--- config.mk ---
export PLATFORM = asap7
export DESIGN_NAME = alu_frame_sequencer
export DESIGN_NICKNAME = d
export VERILOG_FILES = /design/src/rtl/alu_frame_sequencer.sv
export SDC_FILE = /design/constraint.sdc
export NUM_CORES = 1
export LEC_CHECK = 0
export ABC_AREA = 1
export BUFFER_PORTS_ARGS = -buffer_cell BUFx4_ASAP7_75t_R
export CORE_MARGIN = 1
export CORE_UTILIZATION = 50
export CORNER = TC
export DETAILED_ROUTE_END_ITERATION = 12
export PLACE_DENSITY = 0.7
export SLEW_MARGIN = 5
export SYNTH_ARGS = -nofsm -noshare
export SYNTH_HDL_FRONTEND = slang
export SYNTH_SLANG_ARGS = --single-unit
export TNS_END_PERCENT = 5
--- constraint.sdc ---
# times in ps, capacitances in fF
create_clock -name clk -period 327 [get_ports clk]
set_input_delay 49.05 -clock clk [delete_from_list [all_inputs] [get_ports clk]]
set_output_delay 49.05 -clock clk [all_outputs]
set_load 2 [all_outputs]
--- src/rtl/alu_frame_sequencer.sv ---
`default_nettype none
// +----------------------------------------------------------------------------+
// | alu_frame_sequencer: loads Alu A/B/opcode from a byte stream, executes once |
// | and streams the result back LSB first. Option macro: ALUSEQ_TIMEOUT_EN.     |
// | Revision: 1.0                                                               |
// +----------------------------------------------------------------------------+
module alu_frame_sequencer #(
  parameter int BITS           = 16,
  parameter int OP_BITS        = 6,
  parameter int TIMEOUT_CYCLES = 1000
) (
  input  logic               clk,
  input  logic               rst_n,
  input  logic [7:0]         rx_data,
  input  logic               rx_valid,
  output logic [7:0]         tx_data,
  output logic               tx_valid,
  input  logic               tx_ready,
  output logic [BITS-1:0]    alu_a,
  output logic [BITS-1:0]    alu_b,
  output logic [OP_BITS-1:0] alu_op,
  input  logic [BITS-1:0]    alu_r,
  output logic               busy,
  output logic               overrun,
  input  logic               err_clr
);

  localparam int BYTES = BITS / 8;
  localparam int CW    = (BYTES > 1) ? $clog2(BYTES) : 1;
  localparam logic [CW-1:0] C_LAST = CW'(BYTES - 1);

  typedef enum logic [2:0] {
    ST_LD_A  = 3'd0,
    ST_LD_B  = 3'd1,
    ST_LD_OP = 3'd2,
    ST_EXEC  = 3'd3,
    ST_SEND  = 3'd4
  } state_t;

  state_t              state_q;
  logic [CW-1:0]       cnt_q;
  logic [CW-1:0]       cnt_d;
  logic [BITS-1:0]     alu_a_q;
  logic [BITS-1:0]     alu_b_q;
  logic [OP_BITS-1:0]  alu_op_q;
  logic [BITS-1:0]     res_q;
  logic [7:0]          tx_data_q;
  logic                tx_valid_q;
  logic                overrun_q;
  logic                drop_d;
  logic                gap_expired_d;

  assign cnt_d  = cnt_q + 1'b1;
  assign drop_d = rx_valid && ((state_q == ST_EXEC) || (state_q == ST_SEND));

`ifdef ALUSEQ_TIMEOUT_EN
  localparam int GW = (TIMEOUT_CYCLES > 1) ? $clog2(TIMEOUT_CYCLES) : 1;

  logic [GW-1:0] gap_q;
  logic          gap_active_d;

  // Only a partially received frame is timed; an idle LD_A never times out.
  assign gap_active_d  = ((state_q == ST_LD_A) && (cnt_q != '0)) ||
                         (state_q == ST_LD_B) || (state_q == ST_LD_OP);
  assign gap_expired_d = gap_active_d && !rx_valid &&
                         (gap_q == GW'(TIMEOUT_CYCLES - 1));

  always_ff @(posedge clk or negedge rst_n) begin
    if (!rst_n) begin
      gap_q <= '0;
    end else if (!gap_active_d || rx_valid || gap_expired_d) begin
      gap_q <= '0;
    end else begin
      gap_q <= gap_q + 1'b1;
    end
  end
`else
  assign gap_expired_d = 1'b0;
`endif

  always_ff @(posedge clk or negedge rst_n) begin
    if (!rst_n) begin
      state_q    <= ST_LD_A;
      cnt_q      <= '0;
      alu_a_q    <= '0;
      alu_b_q    <= '0;
      alu_op_q   <= '0;
      res_q      <= '0;
      tx_data_q  <= '0;
      tx_valid_q <= 1'b0;
      overrun_q  <= 1'b0;
    end else begin
      // A drop in the same cycle as err_clr leaves the flag set.
      if (err_clr) overrun_q <= 1'b0;
      if (drop_d)  overrun_q <= 1'b1;

      case (state_q)
        ST_LD_A: begin
          if (rx_valid) begin
            alu_a_q[{cnt_q, 3'b000} +: 8] <= rx_data;
            if (cnt_q == C_LAST) begin
              cnt_q   <= '0;
              state_q <= ST_LD_B;
            end else begin
              cnt_q <= cnt_d;
            end
          end
        end
        ST_LD_B: begin
          if (rx_valid) begin
            alu_b_q[{cnt_q, 3'b000} +: 8] <= rx_data;
            if (cnt_q == C_LAST) begin
              cnt_q   <= '0;
              state_q <= ST_LD_OP;
            end else begin
              cnt_q <= cnt_d;
            end
          end
        end
        ST_LD_OP: begin
          if (rx_valid) begin
            alu_op_q <= rx_data[OP_BITS-1:0];
            state_q  <= ST_EXEC;
          end
        end
        ST_EXEC: begin
          res_q      <= alu_r;
          tx_data_q  <= alu_r[7:0];
          tx_valid_q <= 1'b1;
          cnt_q      <= '0;
          state_q    <= ST_SEND;
        end
        ST_SEND: begin
          if (tx_ready) begin
            if (cnt_q == C_LAST) begin
              tx_valid_q <= 1'b0;
              cnt_q      <= '0;
              state_q    <= ST_LD_A;
            end else begin
              tx_data_q <= res_q[{cnt_d, 3'b000} +: 8];
              cnt_q     <= cnt_d;
            end
          end
        end
        default: begin
          state_q <= ST_LD_A;
          cnt_q   <= '0;
        end
      endcase

      if (gap_expired_d) begin
        state_q <= ST_LD_A;
        cnt_q   <= '0;
      end
    end
  end

  assign tx_data  = tx_data_q;
  assign tx_valid = tx_valid_q;
  assign alu_a    = alu_a_q;
  assign alu_b    = alu_b_q;
  assign alu_op   = alu_op_q;
  assign overrun  = overrun_q;
  assign busy     = (state_q == ST_EXEC) || (state_q == ST_SEND);

endmodule
`default_nettype wire

--- asap7_excerpts/config.mk ---
# Some lines of asap7/config.mk
# A value set with ?= is a default, which the design's own settings replace.
export DONT_USE_CELLS          = *x1p*_ASAP7* *xp*_ASAP7*
export DONT_USE_CELLS          += SDF* ICG*
export MIN_ROUTING_LAYER       ?= M2
export MIN_CLK_ROUTING_LAYER   ?= M4
export MAX_ROUTING_LAYER       ?= M7
--- asap7_excerpts/tech.lef ---
# Some lines of asap7/lef/asap7_tech_1x_201209.lef
LAYER M1
  TYPE ROUTING ;
  DIRECTION VERTICAL ;
  PITCH 0.036 ;
  WIDTH 0.018 ;
END M1
LAYER M2
  TYPE ROUTING ;
  DIRECTION HORIZONTAL ;
  WIDTH 0.018 ;
  PITCH 0.045 0.036 ;
END M2
LAYER M3
  TYPE ROUTING ;
  DIRECTION VERTICAL ;
  PITCH 0.036 ;
  WIDTH 0.018 ;
END M3
LAYER M4
  TYPE ROUTING ;
  DIRECTION HORIZONTAL ;
  PITCH 0.048 ;
  WIDTH 0.024 ;
END M4
LAYER M5
  TYPE ROUTING ;
  DIRECTION VERTICAL ;
  PITCH 0.048 ;
  WIDTH 0.024 ;
END M5
LAYER M6
  TYPE ROUTING ;
  DIRECTION HORIZONTAL ;
  PITCH 0.064 ;
  WIDTH 0.032 ;
END M6
LAYER M7
  TYPE ROUTING ;
  DIRECTION VERTICAL ;
  PITCH 0.064 ;
  WIDTH 0.032 ;
  TYPE ROUTING ;
  DIRECTION VERTICAL ;
END M7
# Some lines of asap7/lef/asap7sc7p5t_28_R_1x_220121a.lef
SITE asap7sc7p5t
  CLASS CORE ;
  SIZE 0.054 BY 0.270 ;
END asap7sc7p5t
--- asap7_excerpts/setRC.tcl ---
# Some lines of asap7/setRC.tcl
# kohm/um and fF/um, for estimates until the routed wires are extracted.
set_layer_rc -layer M2 -resistance 4.62311E-02 -capacitance 1.84542E-01
set_layer_rc -layer M3 -resistance 3.63251E-02 -capacitance 1.53955E-01
set_layer_rc -layer M4 -resistance 2.03083E-02 -capacitance 1.89434E-01
set_layer_rc -layer M5 -resistance 1.93005E-02 -capacitance 1.71593E-01
set_layer_rc -layer M6 -resistance 1.18619E-02 -capacitance 1.76146E-01
set_layer_rc -layer M7 -resistance 1.25311E-02 -capacitance 1.47030E-01
set_wire_rc -signal -resistance 3.23151E-02 -capacitance 1.73323E-01
set_wire_rc -clock -resistance 5.13971E-02 -capacitance 1.44549E-01
--- asap7_excerpts/cells.lib ---
/* An excerpt, not the whole library; the values are those that the flow read. It holds, for a
   selection of cell families, the type with the most total area after synthesis of the first run.
   It also covers part of the worst setup path after layout of the first run. Delay tables are given
   for some arcs of that path, cut to the rows and columns near its slews and loads. Further tables
   are examples, with their first few index points only. Units and nominal conditions, the same in
   each file, are given once. Other cells, attributes and tables are omitted. */
/* asap7/lib/NLDM/asap7sc7p5t_INVBUF_RVT_TT_nldm_220122.lib.gz */
library (asap7sc7p5t_INVBUF_RVT_TT_nldm_211120) {
  delay_model : table_lookup;
  capacitive_load_unit (1,ff);
  leakage_power_unit : "1pW";
  time_unit : "1ps";
  voltage_unit : "1V";
  nom_temperature : 25;
  nom_voltage : 0.7;
  operating_conditions (PVT_0P7V_25C) {
    process : 1;
    temperature : 25;
    voltage : 0.7;
  }
  lu_table_template (delay_template_7x7_x1) {
    variable_1 : input_net_transition;
    variable_2 : total_output_net_capacitance;
  }
  cell (BUFx4_ASAP7_75t_R) {
    area : 0.10206;
    pin (Y) {
      direction : output;
      function : "A";
      timing () {
        related_pin : "A";
        timing_sense : positive_unate;
        timing_type : combinational;
        cell_rise (delay_template_7x7_x1) {
          index_1 ("20, 40, 80");
          index_2 ("2.88, 5.76");
          values ( \
            "28.9771, 32.7854", \
            "35.6106, 39.4194", \
            "45.6689, 49.6695" \
          );
        }
      }
    }
    pin (A) {
      direction : input;
      capacitance : 0.538751;
    }
  }
  cell (INVx1_ASAP7_75t_R) {
    area : 0.04374;
    leakage_power () {
      value : 51.1588;
    }
    pin (Y) {
      direction : output;
      function : "!A";
      timing () {
        related_pin : "A";
        timing_sense : negative_unate;
        timing_type : combinational;
        cell_rise (delay_template_7x7_x1) {
          index_1 ("20, 40, 80, 160");
          index_2 ("1.44, 2.88, 5.76");
          values ( \
            "15.2686, 21.1646, 32.4575", \
            "20.6986, 28.2361, 39.9619", \
            "28.1233, 38.7407, 54.3196", \
            "38.3047, 53.061, 74.7708" \
          );
        }
      }
    }
    pin (A) {
      direction : input;
      capacitance : 0.619928;
    }
  }
}
/* asap7/lib/NLDM/asap7sc7p5t_OA_RVT_TT_nldm_211120.lib.gz */
library (asap7sc7p5t_OA_RVT_TT_nldm_211120) {
  power_lut_template (power_template_7x7_x1) {
    variable_1 : input_transition_time;
    variable_2 : total_output_net_capacitance;
  }
  cell (OAI21x1_ASAP7_75t_R) {
    area : 0.11664;
    leakage_power () {
      value : 140.085;
    }
    pin (Y) {
      direction : output;
      function : "(!A1 * !A2) + (!B)";
      internal_power () {
        related_pin : "B";
        when : "(!A1 * A2)";
        rise_power (power_template_7x7_x1) {
          index_1 ("5, 10, 20");
          index_2 ("0.72, 1.44, 2.88");
          values ( \
            "0.340016, 0.343668, 0.349536", \
            "0.330112, 0.336726, 0.33913", \
            "0.325808, 0.327741, 0.335366" \
          );
        }
      }
    }
    pin (A1) {
      direction : input;
      capacitance : 1.1124;
    }
    pin (A2) {
      direction : input;
      capacitance : 0.952497;
    }
    pin (B) {
      direction : input;
      capacitance : 1.25069;
    }
  }
}
/* asap7/lib/NLDM/asap7sc7p5t_SEQ_RVT_TT_nldm_220123.lib */
library (asap7sc7p5t_SEQ_RVT_TT_nldm_220123) {
  lu_table_template (delay_template_7x7) {
    variable_1 : input_net_transition;
    variable_2 : total_output_net_capacitance;
  }
  power_lut_template (passive_power_template_7x1) {
    variable_1 : input_transition_time;
  }
  cell (DFFASRHQNx1_ASAP7_75t_R) {
    area : 0.37908;
    leakage_power () {
      value : 288.555;
    }
    pin (QN) {
      direction : output;
      function : "IQN";
      timing () {
        related_pin : "CLK";
        timing_sense : non_unate;
        timing_type : rising_edge;
        cell_fall (delay_template_7x7) {
          index_1 ("10, 20, 40");
          index_2 ("2.88, 5.76, 11.52");
          values ( \
            "68.9454, 82.3745, 103.994", \
            "72.3062, 85.7377, 107.359", \
            "77.9739, 91.4094, 113.046" \
          );
        }
      }
    }
    pin (CLK) {
      direction : input;
      capacitance : 0.462899;
      internal_power () {
        when : "(!D * !RESETN * !SETN * !QN)";
        rise_power (passive_power_template_7x1) {
          index_1 ("5, 10, 20");
          values ( \
            "0.267014, 0.264108, 0.259228" \
          );
        }
      }
    }
    pin (D) {
      direction : input;
      capacitance : 0.561679;
    }
    pin (RESETN) {
      direction : input;
      capacitance : 0.73979;
    }
    pin (SETN) {
      direction : input;
      capacitance : 1.07945;
    }
    ff (IQN,IQNN) {
      clear : "!SETN";
      clocked_on : "CLK";
      next_state : "!D";
      preset : "!RESETN";
    }
  }
}
/* asap7/lib/NLDM/asap7sc7p5t_SIMPLE_RVT_TT_nldm_211120.lib.gz */
library (asap7sc7p5t_SIMPLE_RVT_TT_nldm_211120) {
  lu_table_template (delay_template_7x7_x1) {
    variable_1 : input_net_transition;
    variable_2 : total_output_net_capacitance;
  }
  cell (NAND2x1_ASAP7_75t_R) {
    area : 0.08748;
    leakage_power () {
      value : 91.2355;
    }
    pin (Y) {
      direction : output;
      function : "(!A) + (!B)";
      timing () {
        related_pin : "A";
        timing_sense : negative_unate;
        timing_type : combinational;
        cell_rise (delay_template_7x7_x1) {
          index_1 ("10, 20, 40");
          index_2 ("0.72, 1.44");
          values ( \
            "12.0925, 15.154", \
            "15.7507, 18.7545", \
            "21.3315, 25.3203" \
          );
        }
      }
    }
    pin (A) {
      direction : input;
      capacitance : 0.990183;
    }
    pin (B) {
      direction : input;
      capacitance : 0.990331;
    }
  }
  cell (NAND3x1_ASAP7_75t_R) {
    area : 0.16038;
    pin (Y) {
      direction : output;
      function : "(!A) + (!B) + (!C)";
      timing () {
        related_pin : "A";
        timing_sense : negative_unate;
        timing_type : combinational;
        cell_fall (delay_template_7x7_x1) {
          index_1 ("10, 20, 40, 80");
          index_2 ("1.44, 2.88, 5.76, 11.52");
          values ( \
            "10.5822, 14.6369, 22.7354, 38.8542", \
            "13.2876, 17.7969, 25.8329, 41.9126", \
            "16.8545, 22.8364, 32.2364, 48.2353", \
            "20.8201, 29.0211, 41.6064, 60.9784" \
          );
        }
      }
    }
    pin (A) {
      direction : input;
      capacitance : 1.29358;
    }
    pin (B) {
      direction : input;
      capacitance : 1.26033;
    }
    pin (C) {
      direction : input;
      capacitance : 1.208;
    }
  }
  cell (NOR2x1_ASAP7_75t_R) {
    area : 0.08748;
    leakage_power () {
      value : 82.0628;
    }
    pin (Y) {
      direction : output;
      function : "(!A * !B)";
    }
    pin (A) {
      direction : input;
      capacitance : 1.00136;
    }
    pin (B) {
      direction : input;
      capacitance : 1.01718;
    }
  }
}
* Word-level counts from Yosys, hierarchy flattened
Cells that the tools add are included.
Widths: inputs -> output; s select.
** Word-level totals
- Register bits :: 68
- Input port bits :: 29
- Output and inout port bits :: 49
- Logic and storage cells :: 63
** Operators by class
- Add/subtract/negate cells :: 2
- Eq/ne operators :: 13
- Shift operators :: 3
- Mux-type cells :: 22
- Bitwise logic cells :: 1
- Reductions and logical operators :: 13
** Operators with widths (number)
- $bwmux 16 :: 2
- $mux 3 :: 7
- $mux 8 :: 2
- $ne 2x2->1 const B :: 8
- $pmux 8 s2 :: 1
- $shift 8x6->16 const A :: 1
- $shiftx 16x5->8 :: 1
- $shiftx 8x6->16 :: 1
- $pmux 3 s5 :: 1
- $reduce_and 3->1 :: 3
- $mux 1 :: 7
- $reduce_and 7->1 :: 1
- $eq 3x2->1 const B :: 2
- $neg 4->6 :: 1
- $reduce_and 2->1 :: 3
- $reduce_bool 2->1 :: 2
- $eq 3x1->1 const B :: 1
- $eq 3x3->1 const B :: 1
- $logic_not 3->1 :: 1
- $pmux 1 s3 :: 1
- $ne 2x1->1 const B :: 1
- $pmux 1 s2 :: 1
- $reduce_or 2->1 :: 1
- $add 1x1->1 const B :: 1
- other kinds (3) :: 3

* Depth between registers and ports, before layout
Gate-level depths: netlist of the first run.
- Word-level depth :: 5
- Mapped depth :: 7

* Worst setup path after synthesis of the first run
Ideal clock, no wire load.
- Path type :: register to register
- Start point :: register state_q[1]
- End point :: register tx_data_q[0] (netlist: tx_data[0])
- Arrival :: 225.9 ps
- Required time :: 304.1 ps
- Setup slack :: 78.3 ps
- Stages on the path, launching flop included :: 8
- Clock period less this slack :: 248.7 ps
- Path through :: DFFASRHQNx1 BUFx12f NAND2x2 BUFx6f NOR3x1 OAI21x1 NOR2x1 NOR2x1
** On the way
- Cells in the longest elaborated chain, start to end :: 3
- Elaborated cells on any way between the ends :: 7
- Those cells by class :: 4 x eq/ne; 1 x mux; 2 x reduce/logical
** Ends and longest elaborated chain
- start: declaration :: line 40 : state_t state_q;
- start signal: assignment :: line 83 : state_q <= ST_LD_A;
- start signal: assignment :: line 103 : state_q <= ST_LD_B;
- start signal: assignment :: line 114 : state_q <= ST_LD_OP;
- $eq 3x3->1 or $eq 3x2->1 (tied branches) :: line 97 : case (state_q)
- $ne 2x2->1 (no source line) or $reduce_bool 2->1 (tied branches)
- $reduce_and 3->1 (no source line)
- end signal: assignment :: line 128 : tx_data_q <= alu_r[7:0];
- end signal: assignment :: line 140 : tx_data_q <= res_q[{cnt_d, 3'b000} +: 8];
- end: declaration :: line 47 : logic [7:0] tx_data_q;
Several ways; a longest one is shown, not always the timed one.
A chain may end at the register's enable or synchronous reset.

* Final worst setup path of the first run
- Start point :: register state_q[2]
- End point :: output port busy
** On the way
- Cells in the longest elaborated chain, start to end :: 2
- Elaborated cells on any way between the ends :: 3
- Those cells by class :: 2 x eq/ne; 1 x reduce/logical
** Ends and longest elaborated chain
- $eq 3x2->1 or $eq 3x3->1 (tied branches) :: line 164 : assign busy = (state_q == ST_EXEC) || (state_q == ST_SEND);
- $logic_or 1x1->1 (*) :: line 164
- end: declaration :: line 23 : output logic busy,
Every way passes the cells marked *; elsewhere a longest branch is shown, timed or not.

* Use of the excerpt's cells after synthesis of the first run
** Cells by type
- DFFASRHQNx1 :: number 68, total area 25.777 µm²
- OAI21x1 :: number 97, total area 11.314 µm²
- INVx1 :: number 71, total area 3.106 µm²
- NAND2x1 :: number 29, total area 2.537 µm²
- NOR2x1 :: number 26, total area 2.274 µm²
- NAND3x1 :: number 2, total area 0.321 µm²
- other types (21) :: number 86, total area 8.661 µm²
- total :: number 379, total area 53.990 µm²

* Cell delays on the worst setup path of the routed design of the first run
Extracted parasitics: loads include the wires, and delays are computed at the effective capacitance, not at the whole load.
** Launch
- Path type :: register to output
- Clock arrival at the launching flip-flop :: 62.2 ps
** Arcs
- DFFASRHQNx1 :: pins CLK -> QN, edges rise -> fall, wire delay to the input 0.0 ps, input slew 31.3 ps, load 4.59 fF, cell delay 83.2 ps, output arrival 145.5 ps
- INVx1 :: pins A -> Y, edges fall -> rise, wire delay to the input 0.3 ps, input slew 51.9 ps, load 2.20 fF, cell delay 27.2 ps, output arrival 173.0 ps
- NAND3x1 :: pins A -> Y, edges rise -> fall, wire delay to the input 0.3 ps, input slew 32.6 ps, load 4.19 fF, cell delay 24.8 ps, output arrival 198.1 ps
- NAND2x1 :: pins A -> Y, edges fall -> rise, wire delay to the input 0.4 ps, input slew 35.6 ps, load 1.37 fF, cell delay 23.5 ps, output arrival 222.0 ps
- BUFx4 :: pins A -> Y, edges rise -> rise, wire delay to the input 0.1 ps, input slew 25.2 ps, load 2.16 fF, cell delay 29.7 ps, output arrival 251.9 ps
** End of the path
- Arrival :: 252.1 ps
- Required time :: 278.0 ps
- Setup slack :: 25.9 ps

==> results.py, run 1 <==
metrics = {
    "clock_network": {
        "clock-sinks": 68,
        "cts_resized": 0,
        "cts_buffer_depth": 2,
        "cts_buffers": 9,
        "clock_latency_ps": 62,
        "clk_pin_slew_worst_paths_ps": 32,
        "root_buffer": "BUFx2",
        "htree_levels": 3,
        "tritoncts": "built",
    },
    "power_and_ir_drop": {
        "p_seq_share_pct": 32.4,
        "p_leak_uw": 0.0441,
        "clockPowerShare_pct": 11.5,
        "combPwrFrac_pct": 56.1,
        "peakVddDrop_mv": 7.61,
        "sw_frac_of_total_pct": 42.0,
        "intPower_uw": 813,
        "p_sw_uw": 590,
        "powerDensity_mw_per_mm2": 20700,
    },
    "die": {
        "die_area_um2": 154,
        "io-pin-count": 78,
        "initial_utilization_pct": 51.0,
        "row_count": 38,
        "die_y_um": 12.4,
        "fp.coreArea_um2": 106,
        "dieWidth_um": 12.4,
    },
    "worst_setup_path": {
        "crit_chain": "INVx1 -> NAND3x1 -> NAND2x1 -> BUFx4",
        "slowest_stage": "DFFASRHQNx1",
        "required_ps": 278,
        "r2r_cells": 8,
        "cp-start-kind": "register",
        "path_class": "register to output pin",
        "worstPathArrival_ps": 252,
        "path_max_fanout": 4,
        "slowest_delay_ps": 83,
        "cp-end-kind": "output pin",
    },
    "sta": {
        "maxSlewViolCount": 0,
        "rsz0062_at_grt": "false",
        "fin_crit_ps": 301,
        "hold_viol_final": 0,
        "max_freq_mhz": 3320,
        "finalSetupViolCount": 0,
        "setup_ws_ps": 25.9,
        "fin_skew_ps": 4.82,
        "relSlewSlack_pct": 45.8,
        "tns_ps": 0,
        "worst_pin_slew_ps": 173,
        "fin_crit_sh_pct": 92.1,
    },
    "final_layout": {
        "insertedDiodeCount": 0,
        "final_nets": 557,
        "regArea_um2": 25.8,
        "area_growth_syn_to_layout_pct": 25.5,
        "multi_input_area_um2": 22.6,
        "drive_gt1_share_pct": 25.9,
        "fillCellCount": 595,
        "finalCoreUtilization_pct": 64.1,
    },
    "placed_design": {
        "hpwl_um": 763,
        "port_buffers": 77,
        "place_ws_ps": 28.2,
        "gp_congestion": 0.518,
    },
    "detailed_routing": {
        "vias": 3622,
        "viasPerCell": 5.96,
        "drcViolationCount": 0,
        "routed_wl_um": 989,
        "drtPass1Iterations": 2,
        "dr.first_iter.drc_count": 56,
        "ant_nets": 0,
        "wl_per_cell_um": 1.63,
    },
    "logic_synthesis": {
        "synthArstFlopShare_pct": 100,
        "avgSynthCellArea_um2": 0.142,
        "synth_seq_area_share_pct": 47.7,
        "synth_top_area_share_pct": 47.7,
        "synthDistinctLibCells": 27,
        "ys_ff_latch": 68,
        "yosys_warnings": 1,
        "yosys.area.top_type": "DFFASRHQNx1",
        "synth.cell_area_um2": 54.0,
        "synth.top_cells.by_area": "DFFASRHQNx1 48%, OAI21x1 21%, INVx1 5.8%",
        "syn_inst": 379,
        "synth_ff_type": "DFFASRHQNx1",
    },
    "job": {
        "maxCapViolCount": 0,
    },
    "min_path": {
        "hold_depth": 2,
        "hold_class": "input pin to register",
    },
    "global_routing": {
        "grt-ovfl-total": 0,
        "grt_util_all_layers_pct": 8.39,
        "grt_max_degree": 69,
        "grt_pass1_vias": 3579,
        "grt_pass1_wl_um": 1660,
    },
    "outcome": {
        "status": "finished clean",
    },
}
[synth_stat cells, drive strengths merged (2+ instances only)]
cell / n
OAI21: 97
INV: 77
DFFASRHQN: 68
NAND2: 34
NOR2: 27
BUF: 20
AO21: 18
AND2: 17
AOI21: 8
NAND3: 3
OR2: 2
OR3: 2
[worst paths after layout]
| path | start | to | slack (ps) |
|---|---|---|---|
| setup / recovery | state_q[2] | busy | 26 |
| hold / removal | alu_r[15] | res_q[15] | 8 |
| setup reg to reg | state_q[0] | tx_data[4] | 35 |
| hold reg to reg | alu_a[5] | alu_a[5] | 54 |
| max in group asynchronous | rst_n | res_q[8] | 269 |
| min in group asynchronous | rst_n | alu_a[7] | 9 |
[sequential cells by signal, summed over array words and instances (netlist names)]
register,cells
overrun,1
cnt_q,1
alu_a,16
res_q,16
alu_b,16
state_q,3
alu_op,6
tx_data,8
tx_valid,1
[through the flow]
stage	area [um2]	power, uW	cells	hold WS [ps]
floorplan	56.9	1060	446	27.9
global placement	65.8	1240	588	56.7
detailed placement	65.8	1250	588	56.7
CTS	67.8	1410	608	6.33
global route	67.8	1460	608	2.27
finish	67.8	1400	608	8.11
[power groups by stage]
stage | registers [uW] | clock network, uW | logic [uW]
finish | 455 | 161 | 787
global route | 461 | 170 | 831
CTS | 456 | 163 | 794
detailed placement | 475 | 0 | 771
global placement | 474 | 0 | 763
floorplan | 453 | 0 | 605
[area by class of cell]
type                    count  area share [%]
well taps                  76            3.27
clock buffers              15            2.30
inverters                  77            5.16
tie cells                  68            4.39
multi-input cells         213            33.4
repair buffers             91            13.5
flip-flops and latches     68            38.0
[cells in the final DEF (no fill, tap or decap), drive strengths merged]
master	netlist	final
AND3	1	1
AOI21	8	8
OR4	1	1
AO21	18	18
INV	77	77
DFFASRHQN	68	68
TIEHI	1	68
OR2	2	2
NAND3	3	3
NAND2	34	34
AOI211	1	1
OAI21	97	97
AND2	17	17
NOR3	1	1
AO22	1	1
OR3	2	2
NOR2	27	27
BUF	20	106
[layer usage]
layer  vias up  share of wire, %  track usage [%]  routed length (um)
M7           -                 0                0                   0
M3         179                52             17.9                 519
M5           0               4.1             3.16                  41
M1        1406                 -                -                   -
M2        1991                35             17.7                 344
M4          46               8.4             2.37                  83
M6           0                 0                0                   0
[timing repair]
action | CTS | global route
endpoints found under the setup margin | 1 | 0
endpoints found under the hold margin | 0 | 0
hold buffers | 0 | 0
setup buffers | 5 | 0
[cell families after synthesis]
group | Yosys count | share of synthesized area [%]
buffers and inverters | 97 | 10.3
other | 1 | 0.0810
DFF | 68 | 47.7
and+or+nand+nor | 88 | 15.7
AOI/OAI and AO/OA | 125 | 26.2
[worst max-delay path, delay by kind of cell, from the launching register on]
kind	cells	cell delay, ps
and+or+nand+nor	2	48
buffers and inverters	2	57
DFF	1	83
Power figures use the tool's default switching activity.
==> run 2, diff against run 1 <==
- CORE_UTILIZATION: 50 -> 55
- PLACE_DENSITY: 0.7 -> 0.76
==> results.py, run 2 (synthesized netlist as in run 1, its figures left out) <==
metrics = {
    "detailed_routing": {
        "wl_per_cell_um": 1.65,
        "routed_wl_um": 996,
        "viasPerCell": 6.16,
        "vias": 3729,
        "drtPass1Iterations": 4,
        "ant_nets": 0,
        "dr.first_iter.drc_count": 86,
        "drcViolationCount": 0,
    },
    "worst_setup_path": {
        "worstPathArrival_ps": 260,
        "path_max_fanout": 13,
        "cp-end-kind": "output pin",
        "required_ps": 278,
        "cp-start-kind": "register",
        "r2r_cells": 7,
        "path_class": "register to output pin",
    },
    "die": {
        "die_y_um": 11.9,
        "row_count": 36,
        "dieWidth_um": 11.9,
        "fp.coreArea_um2": 95.5,
        "die_area_um2": 142,
        "io-pin-count": 78,
        "initial_utilization_pct": 56.5,
    },
    "sta": {
        "hold_ws_ps": 1.12,
        "rsz0062_at_grt": "false",
        "fin_crit_sh_pct": 94.5,
        "setup_ws_ps": 17.9,
        "max_freq_mhz": 3240,
        "finalSetupViolCount": 0,
        "relSlewSlack_pct": 41.2,
        "worst_pin_slew_ps": 188,
        "tns_ps": 0,
        "maxSlewViolCount": 0,
        "fin_skew_ps": 6.27,
        "hold_viol_final": 0,
        "fin_crit_ps": 309,
    },
    "placed_design": {
        "place_ws_ps": 30.6,
        "gp_congestion": 0.577,
        "port_buffers": 77,
        "place_inst": 585,
        "hpwl_um": 771,
    },
    "clock_network": {
        "tritoncts": "built",
        "clock-sinks": 68,
        "cts_hold_buf": 0,
        "clk_pin_slew_worst_paths_ps": 35,
        "clock_latency_ps": 64,
        "root_buffer": "BUFx2",
        "htree_levels": 3,
        "cts_buffers": 9,
        "cts_buffer_depth": 2,
    },
    "outcome": {
        "status": "finished clean",
    },
    "final_layout": {
        "area_growth_syn_to_layout_pct": 25.5,
        "final_nets": 557,
        "drive_gt1_share_pct": 26.1,
        "multi_input_area_um2": 22.6,
        "layout_commonest_cell": "OAI21x1",
        "layout_common_cells": "97 x OAI21x1, 77 x BUFx4, 71 x INVx1, 68 x DFFASRHQNx1, 68 x TIEHIx1",
        "finalCoreUtilization_pct": 70.9,
        "fillCellCount": 526,
        "insertedDiodeCount": 0,
        "final_cells": 605,
        "regArea_um2": 25.8,
    },
    "power_and_ir_drop": {
        "peakVddDrop_mv": 5.88,
        "p_leak_uw": 0.0442,
        "powerDensity_mw_per_mm2": 20800,
    },
    "global_routing": {
        "grt-ovfl-total": 0,
        "grt_util_all_layers_pct": 9.20,
        "grt_pass1_vias": 3495,
        "grt_max_degree": 69,
        "grt_pass1_wl_um": 1650,
    },
    "job": {
        "maxCapViolCount": 0,
    },
    "min_path": {
        "hold_class": "input pin to asynchronous set/reset pin",
    },
}
run 2: cell count changes in the layout (fill, tap and decap cells not counted), sizes merged:
cell  previous run  this run
BUF            106       105
INV             77        79
run 2: layout make-up:
cell class | count | area share, %
sequential | 68 | 38.1
multi-input combinational | 213 | 33.4
timing repair buffer | 91 | 13.6
inverter | 77 | 5.17
tie | 68 | 4.39
tap | 72 | 3.10
clock buffer | 14 | 2.09
clock inverter | 2 | 0.237
run 2: critical path, cell delays in order, from the launching register on:
cell and delay (ps):
DFFASRHQNx1 82, INVx3 21, NAND3x2 40, NAND2x1 21, BUFx4 33
run 2: layer usage:
| layer | wire length, um | global-route usage, % | up-vias |
|---|---|---|---|
| M1 | - | - | 1407 |
| M2 | 368 | 22.3 | 2040 |
| M3 | 470 | 16.8 | 225 |
| M4 | 108 | 3.07 | 57 |
| M5 | 49 | 3.44 | 0 |
| M6 | 0 | 0 | 0 |
| M7 | 0 | 0 | - |
run 2: path summary, 6_finish.rpt:
kind / from / slack [ps] / endpoint
worst min register to register: alu_a[5] / 55 / alu_a[5]
worst min-delay path: rst_n / 1 / alu_op[1]
min in group clk: alu_r[13] / 5 / res_q[13]
max in group asynchronous: rst_n / 265 / res_q[14]
worst max register to register: state_q[2] / 22 / tx_data[6]
worst max-delay path: state_q[1] / 18 / busy
run 2: repair_timing:
item,4_1_cts,5_1_grt
gates resized for setup,0,0
endpoints found under the setup margin,1,1
pin swaps,0,0
setup buffers,2,2
run 2: stage by stage:
step | instance area [um2] | total power [uW]
6_report | 67.7 | 1410
5_1_grt | 67.7 | 1460
4_1_cts | 67.6 | 1410
3_5_place_dp | 65.8 | 1250
3_3_place_gp | 65.8 | 1240
2_1_floorplan | 56.9 | 1060
run 2: power by group:
group,internal [uW],switching (uW)
combinational,336,450
clock,74.2,86.3
sequential,401,60.3
total,811,597
==> run 3, diff against run 2 <==
- RECOVER_POWER: unset -> 50
==> results.py, run 3 (synthesized netlist as in run 1, its figures left out) <==
metrics = {
    "worst_setup_path": {
        "crit_chain": "INVx3 -> NAND3x2 -> NAND2x1 -> BUFx4",
        "cp-start-kind": "register",
        "path_buf_inv": 2,
        "slowest_stage": "DFFASRHQNx1",
        "required_ps": 278,
        "worstPathArrival_ps": 260,
        "path_max_fanout": 13,
        "path_delay_family": "flip-flops",
        "path_class": "register to output pin",
        "slowest_delay_ps": 82,
        "cp-end-kind": "output pin",
    },
    "min_path": {
        "hold_class": "input pin to register",
    },
    "clock_network": {
        "cts_buffer_depth": 2,
        "tritoncts": "built",
        "cts_hold_buf": 0,
        "htree_levels": 3,
        "cts_setup_buffers": 2,
        "clk_pin_slew_worst_paths_ps": 37,
        "clock-sinks": 68,
        "root_buffer": "BUFx2",
        "clock_latency_ps": 64,
        "cts_resized": 0,
        "cts_buffers": 9,
    },
    "detailed_routing": {
        "dr.first_iter.drc_count": 86,
        "routed_wl_um": 996,
        "ant_nets": 0,
        "viasPerCell": 6.16,
        "wl_per_cell_um": 1.65,
        "drcViolationCount": 0,
        "vias": 3729,
        "drtPass1Iterations": 4,
    },
    "power_and_ir_drop": {
        "p_seq_share_pct": 32.8,
        "powerDensity_mw_per_mm2": 20800,
        "p_sw_uw": 597,
        "intPower_uw": 811,
        "sw_frac_of_total_pct": 42.4,
        "p_leak_uw": 0.0441,
        "peakVddDrop_mv": 5.89,
        "combPwrFrac_pct": 55.8,
        "clockPowerShare_pct": 11.4,
        "p_total_uw": 1410,
    },
    "sta": {
        "tns_ps": 0,
        "max_freq_mhz": 3240,
        "fin_skew_ps": 6.27,
        "relSlewSlack_pct": 1.05,
        "fin_crit_sh_pct": 94.5,
        "rsz0062_at_grt": "false",
        "maxSlewViolCount": 0,
        "fin_crit_ps": 309,
        "hold_viol_final": 0,
        "finalSetupViolCount": 0,
        "worst_pin_slew_ps": 317,
    },
    "global_routing": {
        "grt_max_degree": 69,
        "grt.m4_usage_pct": 3.07,
        "grt_most_used_layer": "M2",
        "m3_usage_pct": 16.8,
        "grt_use_m2_pct": 22.3,
        "grt-ovfl-total": 0,
        "grt_util_all_layers_pct": 9.20,
        "grt_pass1_wl_um": 1650,
        "grt_pass1_vias": 3495,
    },
    "final_layout": {
        "layout_common_cells": "97 x OAI21x1, 76 x BUFx4, 71 x INVx1, 68 x DFFASRHQNx1, 68 x TIEHIx1",
        "finalInstanceArea_um2": 67.7,
        "insertedDiodeCount": 0,
        "final_nets": 557,
        "layout_commonest_cell": "OAI21x1",
        "area_growth_syn_to_layout_pct": 25.4,
        "drive_gt1_share_pct": 26.1,
    },
    "die": {
        "row_count": 36,
        "fp.coreArea_um2": 95.5,
        "io-pin-count": 78,
        "dieWidth_um": 11.9,
        "die_y_um": 11.9,
        "die_area_um2": 142,
        "initial_utilization_pct": 56.5,
    },
    "placed_design": {
        "gp_congestion": 0.577,
        "hpwl_um": 771,
        "placed_cell_area_um2": 65.8,
        "port_buffers": 77,
    },
    "job": {
        "maxCapViolCount": 0,
    },
    "outcome": {
        "status": "finished clean",
    },
}
-- run 3: through the flow --
| step | worst slack [ps] | hold WS [ps] | util, % | cells |
|---|---|---|---|---|
| after floorplan | 78.3 | 27.9 | - | 446 |
| after global placement | 35.3 | 56.4 | 68.9 | 585 |
| after detailed placement | 30.6 | 56.9 | 68.9 | 585 |
| after CTS | 0.0481 | 5.05 | 70.7 | 603 |
| after global routing | 2.56 | 0.256 | 70.9 | 605 |
| final | 17.9 | 5.48 | 70.9 | 605 |
-- run 3: metal layers --
layer  wire length, um  share of wire, %  vias up
M1                   -                 -     1407
M2                 368                37     2040
M3                 470                47      225
M4                 108                11       57
M5                  49               4.9        0
M6                   0                 0        0
M7                   0                 0        -
-- run 3: final cells by class --
class	count	area [um2]
Fill cell	527	27.8
Clock inverter	2	0.160
Inverter	77	3.50
Timing Repair Buffer	91	9.17
Tap cell	72	2.10
Clock buffer	14	1.41
Sequential cell	68	25.8
Multi-Input combinational cell	213	22.6
Tie cell	68	2.97
-- run 3: worst paths after layout --
check	from	end	slack [ps]	depth (start not counted)
min in group asynchronous	rst_n	alu_op[1]	35	1
max in group asynchronous	rst_n	res_q[14]	216	1
worst max-delay path	state_q[1]	busy	18	4
worst min register to register	alu_a[5]	alu_a[5]	55	1
worst min-delay path	alu_r[13]	res_q[13]	5	2
worst max register to register	state_q[2]	tx_data[6]	22	7
-- run 3: power groups by stage --
stage	clock network (uW)	registers [uW]	logic, uW
finish	161	461	786
global route	170	468	828
floorplan	0	453	605
detailed placement	0	475	777
global placement	0	473	769
CTS	162	463	787
